[src/rtl/debounce_pkg.sv]
// Shared types for the multi-channel debouncer: tick edge selection and
// per-channel qualification states.
package debounce_pkg;

  typedef enum {EDGE_RISE, EDGE_FALL, EDGE_BOTH} edge_mode_e;

  typedef enum logic [1:0] {ZERO, WAIT1, ONE, WAIT0} db_state_e;

  // True when a qualified transition of the given direction should tick.
  function automatic logic edge_selected(input edge_mode_e mode, input logic rising);
    if (rising) return (mode == EDGE_RISE) || (mode == EDGE_BOTH);
    else        return (mode == EDGE_FALL) || (mode == EDGE_BOTH);
  endfunction

endpackage

[src/rtl/debounce_channel.sv]
// One debouncer channel: input synchroniser, stable-time qualification FSM
// with saturating counter, registered level and tick outputs.
module debounce_channel
  import debounce_pkg::*;
#(
  parameter int unsigned DB_CYCLES   = 16,
  parameter int unsigned SYNC_STAGES = 2,
  parameter edge_mode_e  EDGE_MODE   = EDGE_RISE
) (
  input  logic clk_i,
  input  logic rst_i,
  input  logic en_i,
  input  logic sw_i,
  output logic db_level_o,
  output logic db_tick_o,
  output logic tick_nxt_o
);

  localparam int unsigned CNT_W = (DB_CYCLES > 1) ? $clog2(DB_CYCLES) : 1;
  localparam logic [CNT_W-1:0] CNT_LAST = CNT_W'(DB_CYCLES - 1);
  localparam logic [CNT_W-1:0] CNT_ONE  = CNT_W'(1);

  logic [SYNC_STAGES-1:0] sync_q;
  logic                   sw_s;
  db_state_e              state_q, state_d;
  logic [CNT_W-1:0]       cnt_q, cnt_d;
  logic                   rise, fall;
  logic                   level_d;

  always_ff @(posedge clk_i or negedge rst_i) begin
    if (!rst_i) sync_q <= '0;
    else        sync_q <= {sync_q[SYNC_STAGES-2:0], sw_i};
  end

  assign sw_s = sync_q[SYNC_STAGES-1];

  always_ff @(posedge clk_i or negedge rst_i) begin
    if (!rst_i) begin
      state_q    <= ZERO;
      cnt_q      <= '0;
      db_level_o <= 1'b0;
      db_tick_o  <= 1'b0;
    end else begin
      state_q    <= state_d;
      cnt_q      <= cnt_d;
      db_level_o <= level_d;
      db_tick_o  <= tick_nxt_o;
    end
  end

  // Disable collapses any pending qualification back to the settled state.
  always_comb begin
    state_d = state_q;
    cnt_d   = cnt_q;
    rise    = 1'b0;
    fall    = 1'b0;
    if (!en_i) begin
      cnt_d = '0;
      case (state_q)
        WAIT1:   state_d = ZERO;
        WAIT0:   state_d = ONE;
        default: state_d = state_q;
      endcase
    end else begin
      case (state_q)
        ZERO: begin
          if (sw_s) begin
            state_d = WAIT1;
            cnt_d   = CNT_ONE;
          end
        end
        WAIT1: begin
          if (!sw_s) begin
            state_d = ZERO;
            cnt_d   = '0;
          end else if (cnt_q == CNT_LAST) begin
            state_d = ONE;
            cnt_d   = '0;
            rise    = 1'b1;
          end else begin
            cnt_d = cnt_q + CNT_ONE;
          end
        end
        ONE: begin
          if (!sw_s) begin
            state_d = WAIT0;
            cnt_d   = CNT_ONE;
          end
        end
        WAIT0: begin
          if (sw_s) begin
            state_d = ONE;
            cnt_d   = '0;
          end else if (cnt_q == CNT_LAST) begin
            state_d = ZERO;
            cnt_d   = '0;
            fall    = 1'b1;
          end else begin
            cnt_d = cnt_q + CNT_ONE;
          end
        end
        default: begin
          state_d = ZERO;
          cnt_d   = '0;
        end
      endcase
    end
  end

  assign level_d    = (state_d == ONE) || (state_d == WAIT0);
  assign tick_nxt_o = (rise && edge_selected(EDGE_MODE, 1'b1)) ||
                      (fall && edge_selected(EDGE_MODE, 1'b0));

endmodule

[src/rtl/debounce_multi.sv]
// N-channel debouncer top: independent channels plus a combined tick output
// registered in the same cycle as the per-channel ticks.
module debounce_multi
  import debounce_pkg::*;
#(
  parameter int unsigned NUM_CH      = 4,
  parameter int unsigned DB_CYCLES   = 16,
  parameter int unsigned SYNC_STAGES = 2,
  parameter edge_mode_e  EDGE_MODE   = EDGE_RISE
) (
  input  logic              clk_i,
  input  logic              rst_i,
  input  logic [NUM_CH-1:0] en_i,
  input  logic [NUM_CH-1:0] sw_i,
  output logic [NUM_CH-1:0] db_level_o,
  output logic [NUM_CH-1:0] db_tick_o,
  output logic              tick_any_o
);

  logic [NUM_CH-1:0] tick_nxt;

  for (genvar g = 0; g < NUM_CH; g++) begin : g_ch
    debounce_channel #(
      .DB_CYCLES  (DB_CYCLES),
      .SYNC_STAGES(SYNC_STAGES),
      .EDGE_MODE  (EDGE_MODE)
    ) u_ch (
      .clk_i     (clk_i),
      .rst_i     (rst_i),
      .en_i      (en_i[g]),
      .sw_i      (sw_i[g]),
      .db_level_o(db_level_o[g]),
      .db_tick_o (db_tick_o[g]),
      .tick_nxt_o(tick_nxt[g])
    );
  end

  // OR the pre-register ticks so tick_any_o lines up with db_tick_o.
  always_ff @(posedge clk_i or negedge rst_i) begin
    if (!rst_i) tick_any_o <= 1'b0;
    else        tick_any_o <= |tick_nxt;
  end

endmodule
[config.mk]
export PLATFORM = ihp-sg13g2
export DESIGN_NAME = debounce_multi
export DESIGN_NICKNAME = d
export VERILOG_FILES = /design/src/rtl/debounce_pkg.sv /design/src/rtl/debounce_channel.sv /design/src/rtl/debounce_multi.sv
export SDC_FILE = /design/constraint.sdc
export NUM_CORES = 1
export LEC_CHECK = 0
export BUFFER_PORTS_ARGS = -buffer_cell sg13g2_buf_2
export CAP_MARGIN = 20
export CORE_MARGIN = 20
export CORE_UTILIZATION = 35
export DETAILED_ROUTE_END_ITERATION = 16
export PLACE_DENSITY_LB_ADDON = 0.05
export RECOVER_POWER = 100
export SETUP_SLACK_MARGIN = 0.15
export SLEW_MARGIN = 10
export SYNTH_ARGS = -nofsm -noshare
export SYNTH_HDL_FRONTEND = slang
export SYNTH_SLANG_ARGS = --single-unit
[constraint.sdc]
create_clock -name clk_i -period 1.36 [get_ports clk_i]
set_clock_uncertainty 0.05 [all_clocks]
set_input_delay 0.34 -clock clk_i [delete_from_list [all_inputs] [get_ports clk_i]]
set_output_delay 0.34 -clock clk_i [all_outputs]
set_load 0.01 [all_outputs]
After elaboration in Yosys (flattened, before gate mapping)
Index checks and enable logic that the tools add are counted.

cells by class
  $add $sub $neg = 4
  multipliers = 0
  divide/modulo/power cells = 0
  $lt $le $gt $ge = 0
  eq/ne operators = 32
  shifts and indexed selects = 0
  muxes and demuxes = 80
  bitwise operators = 0
  reductions and logical operators = 13

operator list
  kind                   number
  $mux W4                24
  $pmux W4 S4            4
  $mux W2                28
  $eq A2 B2 Y1 const B   16
  $pmux W2 S4            4
  $add A4 B1 Y4 const B  4
  $eq A4 B4 Y1 const B   4
  $mux W1                16
  $pmux W2 S2            4
  $ne A3 B2 Y1 const B   4
  $ne A3 B3 Y1 const B   4
  $eq A2 B1 Y1 const B   4
  $logic_not A2 Y1       4
  $reduce_and A2 Y1      4
  $logic_or A1 B1 Y1     4
  $reduce_or A4 Y1       1

storage, ports and cells
  register bits after elaboration = 41
  bits in latches = 0
  bits in writable memories = 0
  bits in read-only memories = 0
  input port bits = 10
  output and inout bits = 9
  logic and storage cells = 150
  memories kept = 0

Depth between registers and ports, before layout
Gate-level depths: netlist (run 1).

  depth after elaboration = 7
  mapped depth = 4

Cells and area by module
A second synthesis (run 1) with hierarchy kept.

unflattened totals
  cells, all modules = 152
  area, all modules = 2957.5 sq um

modules (own cells, without submodules)
  module                               times used  cells an instance  area an instance (sq um)  sequential area each (sq um)
  debounce_channel (g_ch[1].u_ch ...)  3           37                 720.3                     440.9
  debounce_channel (g_ch[0].u_ch)      1           39                 733.0                     440.9
  debounce_multi                       1           2                  63.5                      49.0

Least setup slack after synthesis (run 1)
Ideal clock, no wire load.

  path type = input port to flip-flop
  start point = input port en_i[2]
  end point = register tick_any_o
  library setup time = 124 ps
  arrival = 739 ps
  slack = 447 ps
  stages = 4
  cell sequence = inv_1 nor3_2 and2_1 or4_1

between the ends
  cells in the longest elaborated chain, start to end = 2

ends and longest elaborated chain
  item                         RTL line                source
  from (decl)                  debounce_multi.sv:13    input logic [NUM_CH-1:0] en_i,
  $mux W1                      debounce_channel.sv:57  if (!en_i) begin
  via g_ch[2].u_ch.tick_nxt_o  debounce_channel.sv:16  output logic tick_nxt_o
  $reduce_or A4 Y1             debounce_multi.sv:41    else tick_any_o <= |tick_nxt;
  to (signal assigned)         debounce_multi.sv:41
  to (decl)                    debounce_multi.sv:17    output logic tick_any_o

The timed path passes the listed nets, and every way through them passes these cells.
A chain may end at the register's enable or synchronous reset.

Worst setup path in the final report (run 1)
  start point = register g_ch[0].u_ch.cnt_q[0]
  end point = register tick_any_o

between the ends
  cells in the longest elaborated chain, start to end = 6

ends and longest elaborated chain
  item                         RTL line                source
  from (decl)                  debounce_channel.sv:26  logic [CNT_W-1:0] cnt_q, cnt_d;
  from (signal assigned)       debounce_channel.sv:45  cnt_q <= cnt_d;
  $eq A4 B4 Y1                 debounce_channel.sv:76  end else if (cnt_q == CNT_LAST) begin
  $mux W1                      --
  $mux W1                      debounce_channel.sv:73  if (!sw_s) begin
  $mux W1                      debounce_channel.sv:65  case (state_q)
  $mux W1                      debounce_channel.sv:57
  via g_ch[0].u_ch.tick_nxt_o  debounce_channel.sv:16
  $reduce_or A4 Y1             debounce_multi.sv:41

The timed path passes the listed nets, and every way through them passes these cells.

==> results of run 1 <==
==> power by group through the flow <==
stage / registers (mW) / logic (mW) / clock network, mW
after detailed placement: 1.52 / 0.0704 / 0
after global routing: 1.51 / 0.0763 / 0.552
final: 1.51 / 0.0686 / 0.493
after floorplan: 1.52 / 0.0355 / 0
after CTS: 1.51 / 0.0706 / 0.511
after global placement: 1.52 / 0.0695 / 0
==> layout make-up <==
cell class / count / area [um^2] / area share (%)
timing repair buffer: 25 / 196 / 5.90
clock inverter: 3 / 16.3 / 0.492
clock buffer: 9 / 131 / 3.93
inverter: 6 / 32.7 / 0.984
sequential: 37 / 1810 / 54.6
multi-input combinational: 105 / 1130 / 34.1
==> metal layers <==
metal	global-route usage [%]	vias up
Metal1	-	614
Metal2	9.12	466
Metal3	5.97	9
Metal4	0	0
Metal5	0	-
==> stage by stage <==
stage / setup WS [ns] / hold WS [ns] / util (%) / area, um^2
after floorplan: 0.447 / 0.134 / - / 3050
after global placement: 0.328 / 0.135 / 38.0 / 3210
after detailed placement: 0.329 / 0.134 / 38.0 / 3210
after CTS: 0.369 / 0.143 / 39.7 / 3360
after global routing: 0.247 / 0.126 / 39.3 / 3320
final: 0.341 / 0.146 / 39.3 / 3320
==> worst min path at each step <==
stage | start | to | slack [ns] | cells after the start
finish | g_ch[0].u_ch.sync_q[0] | g_ch[0].u_ch.sync_q[1] | 0.15 | 0
global route | sw_i[2] | g_ch[2].u_ch.sync_q[0] | 0.13 | 1
CTS | sw_i[2] | g_ch[2].u_ch.sync_q[0] | 0.14 | 1
detailed placement | g_ch[0].u_ch.sync_q[0] | g_ch[0].u_ch.sync_q[1] | 0.13 | 0
global placement | g_ch[2].u_ch.sync_q[0] | g_ch[2].u_ch.sync_q[1] | 0.14 | 0
floorplan | g_ch[0].u_ch.sync_q[0] | g_ch[0].u_ch.sync_q[1] | 0.13 | 0
==> registers in the layout (all words and copies together), names as in the netlist <==
| name | count |
|---|---|
| g_ch.u_ch.cnt_q | 16 |
| g_ch.u_ch.sync_q | 8 |
| g_ch.u_ch.db_level_o | 4 |
| g_ch.u_ch.db_tick_o | 4 |
| g_ch.u_ch.state_q | 4 |
| tick_any_o | 1 |
==> cells by family after synthesis <==
group                  count (synthesis)  synth area share, %
multiplexers                           3                 1.84
AND/OR/NAND/NOR                       64                 21.0
XOR/XNOR                              20                 9.51
AO/OA/AOI/OAI                         18                 5.35
flip-flops                            37                 59.4
buffers and inverters                 14                 2.97
==> worst reg2reg max path: stages, from the launching register on <==
cell and delay [ns]:
dfrbpq_1 0.23, nand3_1 0.16, or2_1 0.16, nor4_1 0.17, or4_1 0.14
==> placed cells by master, fill, tap and decap left out, drive strengths merged <==
cell	synthesis	routed
nand4	1	1
and4	1	1
nand2b	1	1
nand2	13	13
and3	4	4
nand3b	12	12
o21ai	6	6
nor4	2	2
nand3	13	13
buf	8	34
mux2	3	3
a21oi	12	12
inv	6	9
nor2b	2	2
and2	4	4
dfrbpq	37	37
nor2	6	6
or4	1	1
xor2	9	9
or2	1	1
nor3	3	3
xnor2	11	11
==> flow_metrics.tcl, run 1 <==
set metrics [dict create \
    grt_pass1_vias 1154 \
    syn_area_per_cell_um2 19.6 \
    io_pins 19 \
    cts_root_buffer "buf_4" \
    ys.flop_type "dfrbpq_1" \
    cts_buffer_depth 2 \
    crit_path_cell_trace "nand3_1 -> or2_1 -> nor4_1 -> or4_1" \
    fin_cells 185 \
    yosysTopAreaCell "dfrbpq_1" \
    drtAntennaViolNets 0 \
    hold_viol 0 \
    cts_setup_buffers 0 \
    initial_core_util_pct 36.1 \
    startpoint_type "register" \
    slowest_stage "dfrbpq_1" \
    yosysMostFrequentCell "dfrbpq_1" \
    cp.depth 4 \
    ir_worst_vdd_uv 2600 \
    yosysWarningCount 1 \
    synthToLayoutAreaGrowth_pct 8.73 \
    critPathMaxStageDelay_ns 0.23 \
    gp_congestion 0.469 \
    period_needed_ns 1.02 \
    port_buffers 18 \
    hold_buffers 0 \
    setup_viol 0 \
    worstMarginPinSlew_ns 0.227 \
    synth_top_cell_area_share_pct 59.4 \
    p_comb_share_pct 3.3 \
    fillers 532 \
    htree_levels 3 \
    cts_tree "built" \
    syn_inst 156 \
    worstRegToRegCells 4 \
    intPower_mw 1.77 \
    route.detailed.drc 0 \
    dpl.cell_count 173 \
    cts_made_buffers 9 \
    r2r_start "g_ch[0].u_ch.cnt_q[0]" \
    drive_gt1_share_pct 10.8 \
    crit_family "simple AND/OR/NAND/NOR gates" \
    dr_wl_metal3_mm 1.87 \
    maxCapViolCount 0 \
    vias_per_cell 5.89 \
    drtPass1Iterations 4 \
    worst_setup_path_end_kind "register" \
    synthDistinctLibCells 27 \
    drt-metal2-wl_mm 2.42 \
    rows 24 \
    r2r_setup_slack_ns 0.34 \
    synthesis.area_um2 3050 \
    slew_headroom_pct 91.0 \
    synth.area.top_cells "dfrbpq_1 (59%), xnor2_1 (5.2%), nand3b_1 (5.0%)" \
    grt_max_degree 9 \
    rsz0062_at_grt "false" \
    num_tap_cells 0 \
    grtUsageTotal_pct 3.67 \
    fmax_mhz 981 \
    cp.arrival_ns 1.07 \
    report.final.slew_viol_count 0 \
    cp_num_buf_inv 0 \
    clk_latency_ns 0.22 \
    die_w_um 133 \
    overflow 0 \
    crit_type "reg -> reg" \
    syn_nets 166 \
    fin_nets 194 \
    drv_fanout 0 \
    finalCritPeriodShare_pct 75.0 \
    cp-endpoint "tick_any_o" \
    die_h_um 133 \
    drt-wirelength-per-cell_um 23.3 \
    status "finished, final reports clean" \
    vias 1089 \
    antenna_cells 0 \
    worstPathRequired_ns 1.42 \
    r2r-end "tick_any_o" \
    leakage_nw 333 \
    drt-total-wl_mm 4.32 \
    clk_pin_slew_worst_paths_ns 0.04 \
    cts_sinks 37 \
    power_switching_share_pct 14.5 \
    ys_ff_latch 37 \
    core_area_um2 8450 \
    critPathMaxFanout 5 \
    antenna_found_initial 0 \
    top_layer_used "Metal4" \
    dp_hpwl_mm 3.28 \
    hold_path_class "reg -> reg" \
    p_clk_share_pct 23.8 \
    switchingPower_mw 0.301 \
    die_area_um2 17800 \
    synth_common_cells "dfrbpq_1 (37), nand2_1 (13), nand3_1 (13), a21oi_1 (12), nand3b_1 (12)" \
    grt_pass1_wl_mm 6.96 \
    drt_iter0_markers 74 \
    cts_resized 0 \
    setup_tns_ns 0 \
    totalPowerFinal_mw 2.07 \
    power_density_nw_per_um2 623 \
    pwr-share-seq_pct 72.9 \
    crit_start "g_ch[0].u_ch.cnt_q[0]" \
    wl_metal4_um 26 \
    ys_seq_area_share_pct 59.4 \
]
No activity file was read; power rests on OpenSTA's default activity.
==> inputs of run 2 (changes only) <==
==> constraint.sdc (replaced) <==
create_clock -name clk_i -period 0.9 [get_ports clk_i]
set_clock_uncertainty 0.05 [all_clocks]
set_input_delay 0.225 -clock clk_i [delete_from_list [all_inputs] [get_ports clk_i]]
set_output_delay 0.225 -clock clk_i [all_outputs]
set_load 0.01 [all_outputs]
==> flow_metrics.tcl, run 2 (synthesis gave the netlist of run 1 again) <==
set metrics [dict create \
    drt-total-wl_mm 5.09 \
    core_area_um2 8450 \
    worstPathRequired_ns 0.96 \
    cts_buffer_depth 2 \
    vias 1285 \
    startpoint_type "register" \
    overflow 0 \
    drt_iter0_markers 44 \
    setup_ws_ns 0.0376 \
    setup_viol 0 \
    register_area_um2 1840 \
    hold_slack_ns 0.0346 \
    grt_pass1_wl_mm 7.92 \
    grtUsageTotal_pct 4.18 \
    fillers 536 \
    report.final.slew_viol_count 0 \
    cp.arrival_ns 0.92 \
    cts_sinks 37 \
    globalRoutemetal4Util_pct 0 \
    htree_levels 3 \
    use_metal2_pct 11.8 \
    slew_headroom_pct 90.6 \
    die_h_um 133 \
    status "finished, final reports clean" \
    grt_max_degree 9 \
    io_pins 19 \
    crit_type "reg -> reg" \
    layout_top_registers "g_ch.u_ch.cnt_q (16), g_ch.u_ch.sync_q (8)" \
    clk_pin_slew_worst_paths_ns 0.04 \
    dp_hpwl_mm 3.45 \
    ir_worst_vdd_uv 6310 \
    worstMarginPinSlew_ns 0.235 \
    rows 24 \
    die_w_um 133 \
    antenna_found_initial 0 \
    power_density_nw_per_um2 855 \
    post-route-cell-area_um2 3800 \
    worst_setup_path_end_kind "register" \
    hold_buffers 0 \
    port_buffers 18 \
    antenna_cells 0 \
    critPathMaxFanout 3 \
    gp_congestion 0.473 \
    largest_reg_flops 16 \
    clk_latency_ns 0.23 \
    drv_fanout 0 \
    period_needed_ns 0.862 \
    top_register "g_ch.u_ch.cnt_q" \
    die_area_um2 17800 \
    multi_input_area_um2 1190 \
    maxCapViolCount 0 \
    place_area_um2 3430 \
    layout_common_cells "buf_1 (56), dfrbpq_1 (20), dfrbpq_2 (17), nand3_1 (13)" \
    fmax_mhz 1160 \
    cts_tree "built" \
    mostFrequentLayoutCell "buf_1" \
    drive_gt1_share_pct 23.8 \
    drtAntennaViolNets 0 \
    drt-wirelength-per-cell_um 22.0 \
    drt-metal2-wl_mm 3.02 \
    grt_pass1_vias 1325 \
    hold_path_class "in -> reg" \
    use_metal3_pct 5.75 \
    synthToLayoutAreaGrowth_pct 24.3 \
    leakage_nw 305 \
    post-place-ws_ns 0.0341 \
    route.detailed.drc 0 \
    wl_metal4_um 95 \
    busiest_layer "Metal2" \
    initial_core_util_pct 36.1 \
    dr_wl_metal3_mm 1.97 \
    fin_nets 236 \
    cts_made_buffers 9 \
    finalCritPeriodShare_pct 95.8 \
    rsz0062_at_grt "true" \
    num_tap_cells 0 \
    drtPass1Iterations 4 \
    vias_per_cell 5.56 \
    cts_root_buffer "buf_4" \
    hold_viol 0 \
]
==> run 2: cell count changes in the layout (fill, tap and decap cells not counted), sizes merged <==
cell / before / now
buf: 34 / 80
==> run 2: cell type report <==
type | count | share of cell area [%]
Clock buffer | 13 | 4.21
Clock inverter | 3 | 0.430
Inverter | 6 | 0.860
Multi-Input combinational cell | 105 | 31.3
Sequential cell | 37 | 48.6
Timing Repair Buffer | 67 | 14.7
==> run 2: per-layer routing <==
layer | vias to the layer above | share of wire (%)
Metal5 | - | 0
Metal4 | 0 | 1.9
Metal3 | 16 | 39
Metal2 | 565 | 59
Metal1 | 704 | -
==> run 2: worst max-delay path: stages (launching register included) <==
cell,delay [ns]
dfrbpq_1,0.19
and3_2,0.16
and4_1,0.16
and2_2,0.11
or4_1,0.08
==> run 2: what timing repair did <==
action	4_1_cts	5_1_grt
setup endpoints to repair	35	36
gates resized for setup	16	15
setup buffers	17	7
pin swaps	32	25
gates cloned	0	0
==> run 2: path summary, 6_finish.rpt <==
kind,startpoint,endpoint,slack [ns],cells past startpoint
worst max register to register,g_ch[3].u_ch.cnt_q[0],tick_any_o,0.04,4
max in group asynchronous,rst_i,g_ch[0].u_ch.db_tick_o,0.13,3
worst max-delay path,g_ch[3].u_ch.cnt_q[0],tick_any_o,0.04,4
worst min register to register,g_ch[3].u_ch.sync_q[0],g_ch[3].u_ch.sync_q[1],0.14,0
min in group asynchronous,rst_i,g_ch[1].u_ch.cnt_q[3],0.16,1
worst min-delay path,sw_i[1],g_ch[1].u_ch.sync_q[0],0.03,1
==> run 2: where the power goes <==
part | switching [mW] | internal [mW]
clock network | 0.396 | 0.426
logic | 0.0840 | 0.0665
registers | 0.0163 | 2.26
total | 0.496 | 2.75
==> run 2: through the flow <==
step	util (%)	setup TNS (ns)	power [mW]	cells
after global routing	44.9	-0.0395	3.35	231
final	44.9	0	3.25	231
after floorplan	-	0	2.36	156
after global placement	40.6	0	2.44	191
after detailed placement	40.6	0	2.44	191
after CTS	45.1	0	3.28	224
==> inputs of run 3 (changes only) <==
--- a/config.mk
+++ b/config.mk
@@ -8,7 +8,7 @@
 export BUFFER_PORTS_ARGS = -buffer_cell sg13g2_buf_2
 export CAP_MARGIN = 20
 export CORE_MARGIN = 20
-export CORE_UTILIZATION = 35
+export CORE_UTILIZATION = 34
 export DETAILED_ROUTE_END_ITERATION = 16
 export PLACE_DENSITY_LB_ADDON = 0.05
 export RECOVER_POWER = 100
==> flow_metrics.tcl, run 3 (synthesis gave the netlist of run 1 again) <==
set metrics [dict create \
    slew_headroom_pct 90.6 \
    mostFrequentLayoutCell "buf_1" \
    gp_congestion 0.464 \
    switchingPower_mw 0.480 \
    die_h_um 135 \
    r2r_start "g_ch[2].u_ch.db_level_o" \
    worst_setup_path_end_kind "register" \
    totalPowerFinal_mw 3.22 \
    r2r_setup_slack_ns 0.01 \
    cp.arrival_ns 0.93 \
    antenna_cells 0 \
    drt-wirelength-per-cell_um 21.9 \
    grt_pass1_vias 1320 \
    critPathMaxStageDelay_ns 0.23 \
    power_switching_share_pct 14.9 \
    p_clk_share_pct 24.8 \
    crit_path_cell_trace "xor2_1 -> buf_1 -> nand3_1 -> a21oi_1" \
    largest_reg_flops 16 \
    worstHoldStart "sw_i[2]" \
    post-route-cell-area_um2 3770 \
    port_buffers 18 \
    report.final.slew_viol_count 0 \
    fin_nets 229 \
    setup_viol 0 \
    num_tap_cells 0 \
    maxCapViolCount 0 \
    vias 1256 \
    grt_pass1_wl_mm 7.80 \
    core_area_um2 8580 \
    hold_path_class "in -> reg" \
    rows 24 \
    hold_buffers 0 \
    layout_common_cells "buf_1 (45), dfrbpq_1 (20), dfrbpq_2 (17), nand3_1 (13)" \
    clk_latency_ns 0.22 \
    intPower_mw 2.74 \
    route.detailed.drc 0 \
    drtAntennaViolNets 0 \
    hold_path_end "g_ch[2].u_ch.sync_q[0]" \
    layout_top_registers "g_ch.u_ch.cnt_q (16), g_ch.u_ch.sync_q (8)" \
    cts_made_buffers 9 \
    p_comb_share_pct 4.5 \
    dp_hpwl_mm 3.52 \
    critPathMaxFanout 4 \
    fmax_mhz 1130 \
    vias_per_cell 5.63 \
    leakage_nw 320 \
    cts_buffer_depth 2 \
    worstPathRequired_ns 0.95 \
    synthToLayoutAreaGrowth_pct 23.5 \
    clk_pin_slew_worst_paths_ns 0.04 \
    io_pins 19 \
    antenna_found_initial 0 \
    ir_worst_vdd_uv 5790 \
    slowest_stage "dfrbpq_1" \
    drive_gt1_share_pct 23.8 \
    drt_iter0_markers 33 \
    crit_type "reg -> reg" \
    r2r-end "g_ch[2].u_ch.cnt_q[1]" \
    grtUsageTotal_pct 4.10 \
    period_needed_ns 0.885 \
    worstRegToRegCells 4 \
    setup_ws_ns 0.0147 \
    top_register "g_ch.u_ch.cnt_q" \
    htree_levels 3 \
    post-place-ws_ns 0.0344 \
    rsz0062_at_grt "true" \
    drv_fanout 0 \
    die_area_um2 18200 \
    dpl.cell_count 191 \
    hold_viol 0 \
    setup_tns_ns 0 \
    grt_max_degree 9 \
    startpoint_type "register" \
    fin_cells 223 \
    power_density_nw_per_um2 853 \
    place_area_um2 3400 \
    cts_sinks 37 \
    whs_path_depth 1 \
    die_w_um 135 \
    pwr-share-seq_pct 70.8 \
    drt-total-wl_mm 4.89 \
    overflow 0 \
    cts_tree "built" \
    worstMarginPinSlew_ns 0.235 \
    finalCritPeriodShare_pct 98.4 \
    cts_root_buffer "buf_4" \
    status "finished, final reports clean" \
    initial_core_util_pct 35.6 \
    drtPass1Iterations 4 \
]
[run 3: cell type report]
type	count	area [um^2]
fillers	521	4810
repair buffers	60	555
inverters	6	32.7
flip-flops and latches	37	1840
clock buffers	12	152
clock inverters	3	16.3
multi-input cells	105	1170
[run 3: worst max-delay path by stage]
stage                             from                       to  slack (ns)  cells after the start
4_1_cts        g_ch[3].u_ch.db_level_o            db_level_o[3]        0.03                      2
5_1_grt        g_ch[1].u_ch.db_level_o    g_ch[1].u_ch.cnt_q[1]       -0.04                      4
3_3_place_gp     g_ch[0].u_ch.cnt_q[1]               tick_any_o        0.02                      4
3_5_place_dp     g_ch[0].u_ch.cnt_q[1]               tick_any_o        0.03                      4
6_report       g_ch[2].u_ch.db_level_o    g_ch[2].u_ch.cnt_q[1]        0.01                      4
2_1_floorplan    g_ch[3].u_ch.cnt_q[0]  g_ch[3].u_ch.db_level_o        0.06                      3
[run 3: stage by stage]
stage | utilization [%] | hold WS [ns]
after global placement | 39.7 | 0.135
after floorplan | - | 0.134
after CTS | 43.8 | 0.0180
after global routing | 44.0 | 0.00122
final | 44.0 | 0.0361
after detailed placement | 39.7 | 0.134
[run 3: timing repair]
| action | 4_1_cts | 5_1_grt |
|---|---|---|
| gates resized for setup | 17 | 11 |
| endpoints found under the setup margin | 34 | 36 |
| pin swaps | 23 | 15 |
| setup buffers | 12 | 5 |
[run 3: per-layer routing]
layer | vias up | wire length (um) | global-route usage (%)
Metal5 | - | 0 | 0
Metal4 | 0 | 83 | 0
Metal3 | 16 | 2050 | 6.45
Metal2 | 550 | 2760 | 10.4
Metal1 | 690 | - | -
[run 3: critical path, delay by kind of cell (launching register included)]
| kind | cells | cell delay, ns |
|---|---|---|
| flops | 1 | 0.23 |
| simple gates | 1 | 0.07 |
| compound gates | 1 | 0.07 |
| buf+inv | 1 | 0.12 |
| xor+xnor | 1 | 0.22 |
[run 3: power groups by stage]
| stage | clock network [mW] | logic (mW) | registers, mW |
|---|---|---|---|
| floorplan | 0 | 0.0539 | 2.31 |
| global placement | 0 | 0.138 | 2.30 |
| detailed placement | 0 | 0.140 | 2.30 |
| CTS | 0.841 | 0.151 | 2.27 |
| global route | 0.913 | 0.161 | 2.28 |
| finish | 0.796 | 0.144 | 2.28 |
